<file path="src/rtl/wam_pkg.sv">
// Shared encodings and widths for the whack-a-mole round controller.
package wam_pkg;

  localparam int STATE_W = 3;
  localparam int SCORE_W = 12;

  typedef enum logic [STATE_W-1:0] {
    ST_IDLE   = 3'd0,
    ST_CDOWN  = 3'd1,
    ST_PLAY   = 3'd2,
    ST_PAUSED = 3'd3,
    ST_OVER   = 3'd4
  } state_t;

endpackage

</file>
<file path="src/rtl/wam_tick_gen.sv">
// One-second prescaler: single-cycle tick every TICK_DIV running cycles.
// load0 restarts the count; the count holds while run is low.
module wam_tick_gen #(
  parameter int TICK_DIV = 50_000_000
) (
  input  logic clk,
  input  logic clr,
  input  logic run,
  input  logic load0,
  output logic tick
);

  localparam int CNT_W = (TICK_DIV > 2) ? $clog2(TICK_DIV) : 1;
  localparam logic [CNT_W-1:0] LAST = CNT_W'(TICK_DIV - 1);

  logic [CNT_W-1:0] cnt;

  assign tick = run && (cnt == LAST);

  // NOTE: sequential state uses non-blocking assignments so every register
  // samples the pre-edge values of its neighbours.
  always_ff @(posedge clk) begin
    if (clr || load0) begin
      cnt <= '0;
    end else if (run) begin
      cnt <= tick ? '0 : cnt + 1'b1;
    end
  end

endmodule

</file>
<file path="src/rtl/wam_round_ctrl.sv">
// Round controller: idle/countdown/play/pause/over FSM and game_logic gating.
// Define WAM_HISCORE_EN to build the high-score register and new_hi flag.
module wam_round_ctrl
  import wam_pkg::*;
#(
  parameter int TICK_DIV      = 50_000_000,
  parameter int ROUND_SEC     = 60,
  parameter int COUNTDOWN_SEC = 3
) (
  input  logic               clk,
  input  logic               clr,
  input  logic               btn_start,
  input  logic               btn_pause,
  input  logic [1:0]         diff_sw,
  input  logic [7:0]         tap_in,
  input  logic [SCORE_W-1:0] score,
  output logic               game_clr,
  output logic               game_pause,
  output logic [1:0]         difficulty,
  output logic [7:0]         tap_out,
  output logic [6:0]         time_left,
  output logic [STATE_W-1:0] state,
  output logic [SCORE_W-1:0] hi_score,
  output logic               new_hi
);

  localparam logic [6:0] ROUND_TL = 7'(ROUND_SEC);
  localparam logic [6:0] CDOWN_TL = 7'(COUNTDOWN_SEC);

  state_t st;
  logic   tick;
  logic   run;
  logic   start_go;
  logic   cd_done;
  logic   load0;

  // Start is ignored only during the countdown; everywhere else it (re)starts.
  always_comb begin
    run      = (st == ST_CDOWN) || (st == ST_PLAY);
    start_go = btn_start && (st != ST_CDOWN);
    cd_done  = (st == ST_CDOWN) && tick && (time_left == 7'd1);
    load0    = start_go || cd_done;
  end

  wam_tick_gen #(
    .TICK_DIV(TICK_DIV)
  ) u_tick_gen (
    .clk  (clk),
    .clr  (clr),
    .run  (run),
    .load0(load0),
    .tick (tick)
  );

  always_ff @(posedge clk) begin
    if (clr) begin
      st         <= ST_IDLE;
      time_left  <= '0;
      difficulty <= '0;
    end else if (start_go) begin
      st         <= ST_CDOWN;
      time_left  <= CDOWN_TL;
      difficulty <= diff_sw;
    end else begin
      case (st)
        ST_CDOWN: begin
          if (tick) begin
            if (time_left == 7'd1) begin
              st        <= ST_PLAY;
              time_left <= ROUND_TL;
            end else begin
              time_left <= time_left - 7'd1;
            end
          end
        end
        ST_PLAY: begin
          // The last tick ends the round even if pause arrives with it.
          if (tick && (time_left == 7'd1)) begin
            st        <= ST_OVER;
            time_left <= '0;
          end else begin
            if (tick) time_left <= time_left - 7'd1;
            if (btn_pause) st <= ST_PAUSED;
          end
        end
        ST_PAUSED: begin
          if (btn_pause) st <= ST_PLAY;
        end
        default: begin
        end
      endcase
    end
  end

  assign state      = st;
  assign game_clr   = (st == ST_IDLE) || (st == ST_CDOWN);
  assign game_pause = (st != ST_PLAY);
  assign tap_out    = (st == ST_PLAY) ? tap_in : '0;

`ifdef WAM_HISCORE_EN
  logic in_over_q;
  logic over_first;
  logic beat;

  // BCD digits are packed most-significant first, so a binary compare orders scores.
  assign over_first = (st == ST_OVER) && !in_over_q;
  assign beat       = over_first && (score > hi_score);

  always_ff @(posedge clk) begin
    if (clr) begin
      in_over_q <= 1'b0;
      hi_score  <= '0;
      new_hi    <= 1'b0;
    end else begin
      in_over_q <= (st == ST_OVER);
      if (beat) hi_score <= score;
      if (start_go) begin
        new_hi <= 1'b0;
      end else if (beat) begin
        new_hi <= 1'b1;
      end
    end
  end
`else
  logic unused_score;

  assign unused_score = ^score;
  assign hi_score     = '0;
  assign new_hi       = 1'b0;
`endif

endmodule
</file>
<file path="config.mk">
export PLATFORM = asap7
export DESIGN_NAME = wam_round_ctrl
export DESIGN_NICKNAME = d
export VERILOG_FILES = /design/src/rtl/wam_pkg.sv /design/src/rtl/wam_tick_gen.sv /design/src/rtl/wam_round_ctrl.sv
export SDC_FILE = /design/constraint.sdc
export NUM_CORES = 1
export LEC_CHECK = 0
export BUFFER_PORTS_ARGS = -buffer_cell BUFx2_ASAP7_75t_R
export CORE_MARGIN = 2.5
export CORE_UTILIZATION = 50
export CORNER = WC
export DETAILED_ROUTE_END_ITERATION = 10
export GPL_ROUTABILITY_DRIVEN = 0
export GPL_TIMING_DRIVEN = 0
export PLACE_DENSITY = 0.77
export SETUP_SLACK_MARGIN = 10.0
export SYNTH_ARGS = -nofsm -noshare
export SYNTH_HDL_FRONTEND = slang
export SYNTH_SLANG_ARGS = --single-unit
</file>
<file path="constraint.sdc">
# times in ps, capacitances in fF
create_clock -name clk -period 1370 [get_ports clk]
set_input_delay 68.5 -clock clk [delete_from_list [all_inputs] [get_ports clk]]
set_output_delay 68.5 -clock clk [all_outputs]
set_load 1 [all_outputs]
</file>
<file path="asap7_excerpts/config.mk">
# Excerpt of asap7/config.mk
# A value set with ?= is a default, which the design's own settings replace.
export DONT_USE_CELLS          = *x1p*_ASAP7* *xp*_ASAP7*
export DONT_USE_CELLS          += SDF* ICG*
export IO_PLACER_H             ?= M4
export IO_PLACER_V             ?= M5
export PLACE_DENSITY ?= 0.60
export MIN_ROUTING_LAYER       ?= M2
export MIN_CLK_ROUTING_LAYER   ?= M4
export MAX_ROUTING_LAYER       ?= M7
</file>
<file path="asap7_excerpts/tech.lef">
# Excerpt of asap7/lef/asap7_tech_1x_201209.lef
LAYER M1
  TYPE ROUTING ;
  DIRECTION VERTICAL ;
  PITCH 0.036 ;
  WIDTH 0.018 ;
END M1
LAYER M2
  TYPE ROUTING ;
  DIRECTION HORIZONTAL ;
  WIDTH 0.018 ;
  PITCH 0.045 0.036 ;
END M2
LAYER M3
  TYPE ROUTING ;
  DIRECTION VERTICAL ;
  PITCH 0.036 ;
  WIDTH 0.018 ;
END M3
LAYER M4
  TYPE ROUTING ;
  DIRECTION HORIZONTAL ;
  PITCH 0.048 ;
  WIDTH 0.024 ;
END M4
LAYER M5
  TYPE ROUTING ;
  DIRECTION VERTICAL ;
  PITCH 0.048 ;
  WIDTH 0.024 ;
END M5
LAYER M6
  TYPE ROUTING ;
  DIRECTION HORIZONTAL ;
  PITCH 0.064 ;
  WIDTH 0.032 ;
END M6
LAYER M7
  TYPE ROUTING ;
  DIRECTION VERTICAL ;
  PITCH 0.064 ;
  WIDTH 0.032 ;
  TYPE ROUTING ;
  DIRECTION VERTICAL ;
END M7
# Excerpt of asap7/lef/asap7sc7p5t_28_R_1x_220121a.lef
SITE asap7sc7p5t
  CLASS CORE ;
  SIZE 0.054 BY 0.270 ;
END asap7sc7p5t
</file>
<file path="asap7_excerpts/setRC.tcl">
# Excerpt of asap7/setRC.tcl
# Resistance in kohm and capacitance in fF, per um of wire. Final timing uses extracted values instead.
set_layer_rc -layer M2 -resistance 4.62311E-02 -capacitance 1.84542E-01
set_layer_rc -layer M3 -resistance 3.63251E-02 -capacitance 1.53955E-01
set_layer_rc -layer M4 -resistance 2.03083E-02 -capacitance 1.89434E-01
set_layer_rc -layer M5 -resistance 1.93005E-02 -capacitance 1.71593E-01
set_layer_rc -layer M6 -resistance 1.18619E-02 -capacitance 1.76146E-01
set_layer_rc -layer M7 -resistance 1.25311E-02 -capacitance 1.47030E-01
set_wire_rc -signal -resistance 3.23151E-02 -capacitance 1.73323E-01
set_wire_rc -clock -resistance 5.13971E-02 -capacitance 1.44549E-01
</file>
<file path="asap7_excerpts/cells.lib">
/* Parts of the Liberty data used for synthesis and timing (excerpt, values as in the source). It
   holds, for a selection of cell families, the type with the most total area after synthesis of the
   first run. Some cells of the worst setup path after synthesis of the first run are included. Some
   of that path's arcs have their delay table, with only the index points near the path's slews and
   loads. Of an arc's conditions, only those that set its delay on the path are kept. All files have
   the units and conditions of the first. Other cells, attributes and tables are omitted. */
/* asap7/lib/NLDM/asap7sc7p5t_INVBUF_RVT_SS_nldm_220122.lib.gz */
library (asap7sc7p5t_INVBUF_RVT_SS_nldm_211120) {
  delay_model : table_lookup;
  capacitive_load_unit (1,ff);
  leakage_power_unit : "1pW";
  time_unit : "1ps";
  voltage_unit : "1V";
  nom_temperature : 100;
  nom_voltage : 0.63;
  operating_conditions (PVT_0P63V_100C) {
    process : 1;
    temperature : 100;
    voltage : 0.63;
  }
  cell (BUFx2_ASAP7_75t_R) {
    area : 0.0729;
    leakage_power () {
      value : 1885.9;
    }
    pin (Y) {
      direction : output;
      function : "A";
      max_capacitance : 92.16;
    }
    pin (A) {
      direction : input;
      capacitance : 0.5065;
      rise_capacitance : 0.5065;
      fall_capacitance : 0.506375;
    }
  }
}
/* asap7/lib/NLDM/asap7sc7p5t_SEQ_RVT_SS_nldm_220123.lib */
library (asap7sc7p5t_SEQ_RVT_SS_nldm_220123) {
  lu_table_template (delay_template_7x7) {
    variable_1 : input_net_transition;
    variable_2 : total_output_net_capacitance;
  }
  cell (DFFHQNx1_ASAP7_75t_R) {
    area : 0.2916;
    leakage_power () {
      value : 3148.24;
    }
    pin (QN) {
      direction : output;
      function : "IQN";
      max_capacitance : 46.08;
      timing () {
        related_pin : "CLK";
        timing_sense : non_unate;
        timing_type : rising_edge;
        cell_fall (delay_template_7x7) {
          index_1 ("5, 10");
          index_2 ("1.44, 2.88, 5.76");
          values ( \
            "77.2515, 90.3294, 109.369", \
            "79.0601, 92.1511, 111.196" \
          );
        }
      }
    }
    pin (CLK) {
      direction : input;
      capacitance : 0.446638;
      rise_capacitance : 0.446567;
      fall_capacitance : 0.446638;
    }
    pin (D) {
      direction : input;
      capacitance : 0.524726;
      rise_capacitance : 0.524726;
      fall_capacitance : 0.518657;
    }
    ff (IQN,IQNN) {
      clocked_on : "CLK";
      next_state : "!D";
    }
  }
}
/* asap7/lib/NLDM/asap7sc7p5t_SIMPLE_RVT_SS_nldm_211120.lib.gz */
library (asap7sc7p5t_SIMPLE_RVT_SS_nldm_211120) {
  lu_table_template (delay_template_7x7_x1) {
    variable_1 : input_net_transition;
    variable_2 : total_output_net_capacitance;
  }
  cell (AND2x2_ASAP7_75t_R) {
    area : 0.08748;
    leakage_power () {
      value : 2258.46;
    }
    pin (Y) {
      direction : output;
      function : "(A * B)";
      max_capacitance : 92.16;
    }
    pin (A) {
      direction : input;
      capacitance : 0.447496;
      rise_capacitance : 0.447496;
      fall_capacitance : 0.437154;
    }
    pin (B) {
      direction : input;
      capacitance : 0.490388;
      rise_capacitance : 0.489888;
      fall_capacitance : 0.490388;
    }
  }
  cell (AND2x4_ASAP7_75t_R) {
    area : 0.1458;
    pin (Y) {
      direction : output;
      function : "(A * B)";
      max_capacitance : 184.32;
      timing () {
        related_pin : "B";
        timing_sense : positive_unate;
        timing_type : combinational;
        cell_rise (delay_template_7x7_x1) {
          index_1 ("5, 10, 20, 40");
          index_2 ("2.88, 5.76");
          values ( \
            "26.8267, 32.4582", \
            "28.371, 33.9928", \
            "31.7077, 37.3114", \
            "37.8685, 43.4613" \
          );
        }
      }
    }
    pin (A) {
      direction : input;
      capacitance : 0.952813;
      rise_capacitance : 0.952813;
      fall_capacitance : 0.933266;
    }
    pin (B) {
      direction : input;
      capacitance : 0.914873;
      rise_capacitance : 0.914334;
      fall_capacitance : 0.914873;
    }
  }
  cell (NAND2x1_ASAP7_75t_R) {
    area : 0.08748;
    leakage_power () {
      value : 1019.9;
    }
    pin (Y) {
      direction : output;
      function : "(!A) + (!B)";
      max_capacitance : 46.08;
    }
    pin (A) {
      direction : input;
      capacitance : 0.924899;
      rise_capacitance : 0.924899;
      fall_capacitance : 0.89242;
    }
    pin (B) {
      direction : input;
      capacitance : 0.924444;
      rise_capacitance : 0.924352;
      fall_capacitance : 0.924444;
    }
  }
  cell (OR3x1_ASAP7_75t_R) {
    area : 0.08748;
    pin (Y) {
      direction : output;
      function : "(A) + (B) + (C)";
      max_capacitance : 46.08;
      timing () {
        related_pin : "C";
        timing_sense : positive_unate;
        timing_type : combinational;
        cell_fall (delay_template_7x7_x1) {
          index_1 ("20, 40, 80");
          index_2 ("1.44, 2.88, 5.76");
          values ( \
            "51.8108, 60.8392, 76.32", \
            "55.4759, 64.4735, 79.9924", \
            "61.5917, 70.8082, 86.4769" \
          );
        }
      }
    }
    pin (A) {
      direction : input;
      capacitance : 0.549179;
      rise_capacitance : 0.549179;
      fall_capacitance : 0.548439;
    }
    pin (B) {
      direction : input;
      capacitance : 0.510903;
      rise_capacitance : 0.504309;
      fall_capacitance : 0.510903;
    }
    pin (C) {
      direction : input;
      capacitance : 0.511424;
      rise_capacitance : 0.50249;
      fall_capacitance : 0.511424;
    }
  }
  cell (OR4x1_ASAP7_75t_R) {
    area : 0.10206;
    pin (Y) {
      direction : output;
      function : "(A) + (B) + (C) + (D)";
      max_capacitance : 46.08;
      timing () {
        related_pin : "D";
        timing_sense : positive_unate;
        timing_type : combinational;
        cell_fall (delay_template_7x7_x1) {
          index_1 ("20, 40, 80, 160");
          index_2 ("0.72, 1.44, 2.88, 5.76");
          values ( \
            "59.705, 66.0229, 76.118, 92.8381", \
            "62.8918, 69.2171, 79.3043, 96.0238", \
            "68.3739, 74.7798, 84.9038, 101.72", \
            "75.2236, 81.9544, 92.5313, 109.861" \
          );
        }
      }
    }
    pin (A) {
      direction : input;
      capacitance : 0.553988;
      rise_capacitance : 0.553988;
      fall_capacitance : 0.55117;
    }
    pin (B) {
      direction : input;
      capacitance : 0.50988;
      rise_capacitance : 0.503481;
      fall_capacitance : 0.50988;
    }
    pin (C) {
      direction : input;
      capacitance : 0.505853;
      rise_capacitance : 0.497947;
      fall_capacitance : 0.505853;
    }
    pin (D) {
      direction : input;
      capacitance : 0.524946;
      rise_capacitance : 0.515291;
      fall_capacitance : 0.524946;
    }
  }
  cell (XOR2x2_ASAP7_75t_R) {
    area : 0.16038;
    leakage_power () {
      value : 3291.53;
    }
    pin (Y) {
      direction : output;
      function : "(A * !B) + (!A * B)";
      max_capacitance : 92.16;
      timing () {
        related_pin : "B";
        timing_sense : negative_unate;
        timing_type : combinational;
        when : "A";
        cell_rise (delay_template_7x7_x1) {
          index_1 ("20, 40");
          index_2 ("1.44, 2.88");
          values ( \
            "53.2917, 59.2748", \
            "59.9333, 65.8999" \
          );
        }
      }
    }
    pin (A) {
      direction : input;
      capacitance : 0.847255;
      rise_capacitance : 0.783507;
      fall_capacitance : 0.847255;
    }
    pin (B) {
      direction : input;
      capacitance : 0.901156;
      rise_capacitance : 0.901156;
      fall_capacitance : 0.893152;
    }
  }
}
</file>
Cells and area after synthesis of the first run, for the excerpt's cell types
{ "synth_cells_by_type": {"columns": ["cell_type", "count", "area_um2"], "rows": [
  ["DFFHQNx1", 38, 11.081],
  ["AND2x2", 22, 1.925],
  ["XOR2x2", 11, 1.764],
  ["BUFx2", 19, 1.385],
  ["NAND2x1", 14, 1.225],
  ["OR4x1", 10, 1.021],
  ["OR3x1", 11, 0.962],
  ["AND2x4", 2, 0.292],
  ["types not in the excerpt (19)", 102, 9.579],
  ["all cells", 229, 29.233]
]} }

Cell delays on the worst setup path before layout of the first run
OpenSTA, ideal clock, no wires.
{ "synth_launch": {"path_type": "reg-to-reg", "launch_clk_at_ps": 0.0} }
{ "synth_path_arcs": {"columns": ["cell_type", "arc", "edges", "input_transition_ps", "load_cap_fF", "cell_delay_ps"], "rows": [
  ["DFFHQNx1", "CLK->QN", "rise->fall", 0.0, 2.80, 87.8],
  ["OR5x1", "D->Y", "fall->fall", 54.2, 1.54, 85.8],
  ["OR4x1", "D->Y", "fall->fall", 35.6, 2.92, 78.8],
  ["OR3x1", "C->Y", "fall->fall", 44.8, 3.32, 67.6],
  ["OR4x1", "D->Y", "fall->fall", 44.2, 0.89, 65.0],
  ["XOR2x2", "B->Y", "fall->rise", 24.9, 0.91, 52.7],
  ["AND2x4", "B->Y", "rise->rise", 16.5, 0.52, 26.0]
]} }
{ "synth_capture": {"arrival_time_ps": 463.7, "t_required_ps": 1342.4, "setup_slack_ps": 878.7} }

==> results.cfg, run 1 <==
[run_status]
status = finished, final reports clean

[drt]
firstDrtPassIters = 2
ant_nets = 0
detail_route.wl_per_cell_um = 1.63
dr.first_iter.drc_count = 22
drc = 0
via_count = 1998
avgViaCountPerCell = 5.89
wirelength_um = 554

[final_layout]
drive_gt1_share_pct = 45.3
n_antenna_cell = 0
final_cells = 339
nets = 310
seqCellArea_sq_um = 11.1
nFillCells = 306
multi_input_area_sq_um = 15.7
syn2layout_area_growth_pct = 18.6

[global_routing]
first_global_vias = 1824
gr-total-overflow = 0
grt_max_degree = 12
grt_pass1_wl_um = 876
grt.total_usage_pct = 4.12

[floorplan]
ios = 61
die_w_um = 12.6
initial_core_util_pct = 53.0
die-area_sq_um = 160
core_sq_um = 55.1
die_h_um = 12.6
rows = 27

[pwr]
switching_share_pct = 23.8
internal_power_mw = 0.0348
peakVddDrop_mv = 0.441
clkPwrFrac_pct = 30.6
power_density_mw_per_mm2 = 1330
combPwrFrac_pct = 12.0
sequentialPowerShare_pct = 57.4
p_sw_mw = 0.0110
power.leakage_nw = 473
total_power_mw = 0.0462

[setup_path]
path_cells = OR5x1 > OR4x1 > OR3x1 > OR3x1 > XOR2x2 > AND2x4
start_kind = register
cp.required_ps = 1428
cp_slowest_cell = DFFHQNx1
crit_fanout = 6
crit_top_cell = OR3x1
crit_path_max_incr_delay_ps = 108
crit_type = reg2reg
worst-path-buf-inv = 0
worstPathArrival_ps = 577
worst_setup_path_end_kind = register
crit_family = simple AND/OR/NAND/NOR gates

[sta]
fin_tns_setup_ps = 0
fmax_mhz = 1930
fin_skew_ps = 7.58
slew_viol_final = 0
finalHoldViolations = 0
rsz0062_at_grt = false
setup_viol = 0
finalCriticalPeriod_ps = 519
relSlewSlack_pct = 69.7
worst_pin_slew_ps = 96.9
fin_crit_sh_pct = 37.9

[clocking]
clk_pin_slew_ps = 52
clockRootBuffer = BUFx2
cts_buffers = 5
cts_num_sinks = 38
clkLatencyLatePin_ps = 78
tritoncts = built
htreeDepth = 2
cts_buffer_depth = 2
cts_resized = 0

[hold_path]
holdCritPathClass = in2reg

[synth]
netlist_area_sq_um = 29.2
synth_seq_cells = 38
synth_warnings = 1
dominantRegCellSynth = DFFHQNx1
yosysUniqueCellTypes = 27
yosys-top-cells-area = DFFHQNx1, AND2x2, XOR2x2, AND3x1, BUFx2
syn_inst = 229
synth_top_area_share_pct = 37.9
yosys.area.top_type = DFFHQNx1
avgSynthCellArea_sq_um = 0.128
ys_seq_area_share_pct = 37.9
async_flop_share_pct = 0

[placed_design]
dp_cells = 330
place_hpwl_um = 446
port_buffers = 35

[run]
cap_violations = 0
timing repair:
action / in CTS / in global routing
hold buffers: 1 / 0
setup buffers: 0 / 0
setup endpoints to repair: 0 / 0
endpoints found under the hold margin: 1 / 0
kinds of logic after synthesis:
kind of cell / after synthesis / share of synthesized area, %
AO/OA/AOI/OAI: 24 / 9.18
AND/OR/NAND/NOR: 106 / 34.0
flip-flops: 38 / 37.9
other: 1 / 0.150
buffers and inverters: 41 / 8.33
XOR/XNOR: 19 / 10.4
metrics by stage:
step | util (%) | cell area [sq um] | hold slack [ps] | setup WS [ps]
2_1_floorplan | - | 29.8 | 63.4 | 879
3_3_place_gp | 61.5 | 33.9 | 92.8 | 862
3_5_place_dp | 61.5 | 33.9 | 92.4 | 861
4_1_cts | 62.9 | 34.7 | 18.1 | 850
5_1_grt | 62.9 | 34.7 | 16.5 | 835
6_report | 62.9 | 34.7 | 22.5 | 851
cell type report:
| type | count | area share, % |
|---|---|---|
| plain buffers | 21 | 4.50 |
| clock buffers | 8 | 2.06 |
| inverters | 20 | 2.52 |
| multi-input cells | 149 | 45.2 |
| flip-flops and latches | 38 | 32.0 |
| well taps | 54 | 4.54 |
| tie cells | 13 | 1.64 |
| repair buffers | 36 | 7.57 |
state kept, by name (all words and copies together), names as in the netlist:
signal / count
u_tick_gen.cnt: 26
difficulty: 2
state: 3
time_left: 7
worst paths after layout:
path                                   startpoint                  to  slack (ps)  cells after the start
worst max-delay path            u_tick_gen.cnt[9]  u_tick_gen.cnt[21]         851                      6
worst max register to register  u_tick_gen.cnt[9]  u_tick_gen.cnt[21]         851                      6
worst min register to register  u_tick_gen.cnt[2]   u_tick_gen.cnt[2]          98                      2
worst min-delay path                          clr            state[0]          23                      3
layout by cell type, fill, tap and decap left out:
| cell type | count |
|---|---|
| OA21x2 | 7 |
| XOR2x2 | 11 |
| INVx1 | 20 |
| OR2x2 | 9 |
| BUFx3 | 2 |
| AND2x4 | 2 |
| NAND2x1 | 14 |
| OAI21x1 | 6 |
| AO22x1 | 1 |
| AOI21x1 | 3 |
| DFFHQNx1 | 38 |
| AOI22x1 | 1 |
| AND4x1 | 6 |
| AND3x1 | 18 |
| TIELOx1 | 13 |
| XNOR2x2 | 8 |
| OA211x2 | 4 |
| AND3x2 | 1 |
| NOR2x1 | 4 |
| NAND3x1 | 1 |
| OR5x1 | 5 |
| BUFx2 | 60 |
| BUFx4f | 3 |
| AND5x1 | 3 |
| OR4x1 | 10 |
| AO21x1 | 2 |
| OR3x1 | 11 |
| AND2x2 | 22 |
worst register-to-register path: cells and delay by family (launching register included):
family,cells,stage delay [ps]
xor+xnor,1,57
simple gates,5,334
flops,1,108
routing by layer:
layer  GRT usage, %  wire (um)  up-vias
M7                0          0        -
M4             1.87         48       26
M3             7.42        241       94
M2             9.30        237     1020
M1                -          -      858
M6                0          0        0
M5             1.55         27        0
cell usage after synthesis (all sizes together), types with 2 or more instances:
cell	instances
OR4	10
AOI21	3
XNOR2	8
NOR2	4
BUF	21
XOR2	11
INV	20
NAND2	14
AND5	3
OR3	11
AND4	6
AO21	2
AND3	19
OAI21	6
OR5	5
DFFHQN	38
OR2	9
AND2	24
OA21	7
OA211	4
power by group through the flow:
stage / Sequential [mW] / Clock [mW] / Combinational, mW
2_1_floorplan: 0.0276 / 0 / 0.00420
3_3_place_gp: 0.0276 / 0 / 0.00547
3_5_place_dp: 0.0276 / 0 / 0.00549
4_1_cts: 0.0265 / 0.0144 / 0.00555
5_1_grt: 0.0266 / 0.0152 / 0.00592
6_report: 0.0265 / 0.0141 / 0.00556
(Power assumes the default switching activity.)
==> run 2: changes to the inputs <==
==> constraint.sdc (replaced) <==
# times in ps, capacitances in fF
create_clock -name clk -period 500 [get_ports clk]
set_input_delay 25 -clock clk [delete_from_list [all_inputs] [get_ports clk]]
set_output_delay 25 -clock clk [all_outputs]
set_load 1 [all_outputs]
==> results.cfg, run 2 (synthesized netlist as in run 1, its figures left out) <==
[run_status]
status = finished, final reports clean

[placed_design]
place_hpwl_um = 448
port_buffers = 35
dp_slack_ps = -8.96
placed_area_sq_um = 33.9

[final_layout]
largest_reg_flops = 26
drive_gt1_share_pct = 49.5
n_antenna_cell = 0
seqCellArea_sq_um = 11.1
nets = 330
multi_input_area_sq_um = 15.7
syn2layout_area_growth_pct = 24.5
nFillCells = 295
final_area_sq_um = 36.4
mostFrequentLayoutCell = BUFx2
largest_register = u_tick_gen.cnt
layout_common_cells = BUFx2, DFFHQNx1, AND2x2

[sta]
worst_slack_ps = 19.1
fin_crit_sh_pct = 96.2
worst_pin_slew_ps = 105
slew_viol_final = 0
fin_skew_ps = 7.88
setup_viol = 0
hold-worst-slack_ps = 9.49
fmax_mhz = 2080
fin_tns_setup_ps = 0
rsz0062_at_grt = false
finalCriticalPeriod_ps = 481
relSlewSlack_pct = 67.3
finalHoldViolations = 0

[clocking]
htreeDepth = 2
cts_buffers = 5
cts_buffer_depth = 2
clk_pin_slew_ps = 51
cts_num_sinks = 38
tritoncts = built
clockRootBuffer = BUFx2
clkLatencyLatePin_ps = 79

[setup_path]
crit_start = u_tick_gen.cnt[15]
start_kind = register
worstPathArrival_ps = 559
cp.required_ps = 578
worstRegToRegCells = 7
crit_type = reg2reg
worst_setup_path_end_kind = register
reg2reg_slack_ps = 19
crit_fanout = 5
rr_startpoint = u_tick_gen.cnt[15]

[drt]
ant_nets = 0
firstDrtPassIters = 4
avgViaCountPerCell = 5.92
detail_route.wl_per_cell_um = 1.62
drc = 0
dr.first_iter.drc_count = 62
m3WireLength_um = 267
wirelength_um = 582
m4WireLength_um = 39
via_count = 2125
drt-m2-wl_um = 247

[pwr]
total_power_mw = 0.129
sequentialPowerShare_pct = 56.0
power_density_mw_per_mm2 = 3550
internal_power_mw = 0.0984
power.leakage_nw = 511
peakVddDrop_mv = 0.986
combPwrFrac_pct = 12.2
switching_share_pct = 23.5
p_sw_mw = 0.0304
clkPwrFrac_pct = 31.8

[hold_path]
whs_path_depth = 3
holdCritPathClass = in2reg
worstHoldStart = btn_start

[floorplan]
rows = 27
die-area_sq_um = 160
ios = 61
die_w_um = 12.6
initial_core_util_pct = 53.0
die_h_um = 12.6
core_sq_um = 55.1

[global_routing]
first_global_vias = 1975
gr-total-overflow = 0
grt_pass1_wl_um = 904
grt.total_usage_pct = 4.25
grt_max_degree = 12

[run]
cap_violations = 0
## run 2: final cells by class
cell class                      instances  area share, %
Multi-Input combinational cell        149           43.3
Sequential cell                        38           30.4
Timing Repair Buffer                   56           11.3
Buffer                                 21           4.65
Tap cell                               54           4.33
Inverter                               20           2.40
Clock buffer                            8           2.08
Tie cell                               13           1.56
## run 2: per-stage QoR
| stage | cells | utilization [%] |
|---|---|---|
| floorplan | 241 | - |
| global placement | 330 | 61.5 |
| detailed placement | 330 | 61.5 |
| CTS | 355 | 65.1 |
| global route | 359 | 66.0 |
| finish | 359 | 66.0 |
## run 2: worst paths after layout
kind,endpoint
max,time_left[1]
min,time_left[0]
max reg2reg,time_left[1]
min reg2reg,u_tick_gen.cnt[2]
## run 2: repair_timing
| action | in CTS | in global routing |
|---|---|---|
| setup buffers | 14 | 4 |
| pin swaps | 2 | 4 |
| gates resized for setup | 1 | 4 |
| hold endpoints to repair | 3 | 0 |
| setup endpoints to repair | 20 | 20 |
| hold buffers | 3 | 0 |
| gates cloned | 0 | 0 |
## run 2: worst max-delay path, stage by stage (launching register included)
cell and delay (ps):
DFFHQNx1 93, OR4x1 78, OR4x1 72, NOR2x1 36
BUFx2 39, AND4x1 64, XNOR2x2 62, OA21x2 36
## run 2: layer usage
| metal | share of wire [%] | track usage (%) | vias up |
|---|---|---|---|
| M1 | - | - | 898 |
| M2 | 42 | 9.41 | 1114 |
| M3 | 46 | 7.99 | 88 |
| M4 | 6.7 | 1.79 | 25 |
| M5 | 4.6 | 1.48 | 0 |
| M6 | 0 | 0 | 0 |
| M7 | 0 | 0 | - |
## run 2: power by group through the flow
| stage | registers [mW] | clock network (mW) | logic [mW] |
|---|---|---|---|
| 4_1_cts | 0.0724 | 0.0417 | 0.0153 |
| 3_3_place_gp | 0.0756 | 0 | 0.0144 |
| 6_report | 0.0724 | 0.0411 | 0.0158 |
| 2_1_floorplan | 0.0755 | 0 | 0.0110 |
| 5_1_grt | 0.0725 | 0.0444 | 0.0167 |
| 3_5_place_dp | 0.0756 | 0 | 0.0145 |
==> run 3: changes to the inputs <==
--- a/config.mk
+++ b/config.mk
@@ -12,7 +12,7 @@
 export DETAILED_ROUTE_END_ITERATION = 10
 export GPL_ROUTABILITY_DRIVEN = 0
 export GPL_TIMING_DRIVEN = 0
-export PLACE_DENSITY = 0.77
+export PLACE_DENSITY_LB_ADDON = 0.2
 export SETUP_SLACK_MARGIN = 10.0
 export SYNTH_ARGS = -nofsm -noshare
 export SYNTH_HDL_FRONTEND = slang
==> results.cfg, run 3 (synthesized netlist as in run 1, its figures left out) <==
[run_status]
status = finished, final reports clean

[clocking]
cts_num_sinks = 38
clk_pin_slew_ps = 56
clkLatencyLatePin_ps = 80
clockRootBuffer = BUFx2
cts_buffers = 5
cts_buffer_depth = 2
tritoncts = built
htreeDepth = 2

[drt]
firstDrtPassIters = 3
wirelength_um = 595
avgViaCountPerCell = 5.95
detail_route.wl_per_cell_um = 1.64
ant_nets = 0
via_count = 2155
drc = 0
dr.first_iter.drc_count = 50

[placed_design]
place_hpwl_um = 451
port_buffers = 35
dp_cells = 330

[pwr]
internal_power_mw = 0.0981
combPwrFrac_pct = 11.9
switching_share_pct = 24.1
power_density_mw_per_mm2 = 3550
sequentialPowerShare_pct = 55.7
power.leakage_nw = 514
clkPwrFrac_pct = 32.4
peakVddDrop_mv = 1.01
total_power_mw = 0.130
p_sw_mw = 0.0313

[sta]
hold-worst-slack_ps = 13.6
slew_viol_final = 0
worst_pin_slew_ps = 102
rsz0062_at_grt = false
fin_skew_ps = 8.40
fmax_mhz = 2060
finalHoldViolations = 0
setup_viol = 0
fin_crit_sh_pct = 97.1
fin_tns_setup_ps = 0
finalCriticalPeriod_ps = 486
relSlewSlack_pct = 68.0

[setup_path]
worstPathArrival_ps = 546
cp_slowest_cell = DFFHQNx1
crit_fanout = 3
path_cells = OR5x1 > OR4x1 > BUFx3 > OR4x1 > OR2x2 > XNOR2x2 > AND2x2
crit_type = reg2reg
reg2reg_slack_ps = 14
cp.required_ps = 560
crit_path_max_incr_delay_ps = 93
crit_top_cell = OR4x1
worst_setup_path_end_kind = register
start_kind = register

[global_routing]
grt_max_degree = 12
grt.total_usage_pct = 4.40
grt_pass1_wl_um = 940
gr-total-overflow = 0
first_global_vias = 2039

[floorplan]
rows = 27
ios = 61
die-area_sq_um = 160
initial_core_util_pct = 53.0
die_w_um = 12.6
core_sq_um = 55.1
die_h_um = 12.6

[final_layout]
final_cells = 362
mostFrequentLayoutCell = BUFx2
drive_gt1_share_pct = 50.6
syn2layout_area_growth_pct = 25.1
layout_common_cells = BUFx2, DFFHQNx1, AND2x2
nets = 333
largest_reg_flops = 26
largest_register = u_tick_gen.cnt
n_antenna_cell = 0

[hold_path]
holdCritPathClass = in2reg

[run]
cap_violations = 0
==> run 3: cell count changes in the layout (fill, tap and decap cells not counted), sizes merged <==
cell,delta
BUF,+3
==> run 3: worst max-delay path, delay by kind of cell (launching register included) <==
| kind | cells | cell delay, ps |
|---|---|---|
| simple gates | 5 | 293 |
| flops | 1 | 93 |
| xor+xnor | 1 | 43 |
| buf+inv | 1 | 36 |
==> run 3: power by group through the flow <==
stage | sequential [mW] | clock, mW | combinational, mW
detailed placement | 0.0756 | 0 | 0.0144
floorplan | 0.0755 | 0 | 0.0110
global route | 0.0725 | 0.0450 | 0.0164
global placement | 0.0756 | 0 | 0.0144
finish | 0.0724 | 0.0420 | 0.0154
CTS | 0.0724 | 0.0424 | 0.0151
==> run 3: timing repair <==
item                                    CTS  global route
hold buffers                              3             1
gates resized for setup                   1             3
setup buffers                            14             6
endpoints found under the hold margin     3             2
pin swaps                                 3             6
endpoints found under the setup margin   20            20
==> run 3: metal layers <==
layer | wire length, um | track usage (%)
M4 | 41 | 1.87
M7 | 0 | 0
M6 | 0 | 0
M3 | 304 | 9.59
M2 | 225 | 8.38
M5 | 24 | 1.33
==> run 3: worst paths after layout <==
path	depth (start not counted)	end	start
setup / recovery	7	u_tick_gen.cnt[25]	u_tick_gen.cnt[10]
hold / removal	4	time_left[0]	clr
setup reg to reg	7	u_tick_gen.cnt[25]	u_tick_gen.cnt[10]
hold reg to reg	2	u_tick_gen.cnt[2]	u_tick_gen.cnt[2]
==> run 3: layout make-up <==
type	instances	area, sq um
repair buffers	59	4.34
multi-input cells	149	15.8
well taps	54	1.57
fillers	318	18.5
inverters	20	0.875
flip-flops and latches	38	11.1
tie cells	13	0.569
clock buffers	8	0.758
plain buffers	21	1.56
==> run 3: stage by stage <==
stage          util, %  worst slack [ps]  cell area [sq um]
2_1_floorplan        -              10.1               29.8
3_3_place_gp      61.5             -9.29               33.9
3_5_place_dp      61.5             -10.6               33.9
4_1_cts           65.2              11.0               35.9
5_1_grt           66.4              9.73               36.6
6_report          66.4              14.4               36.6
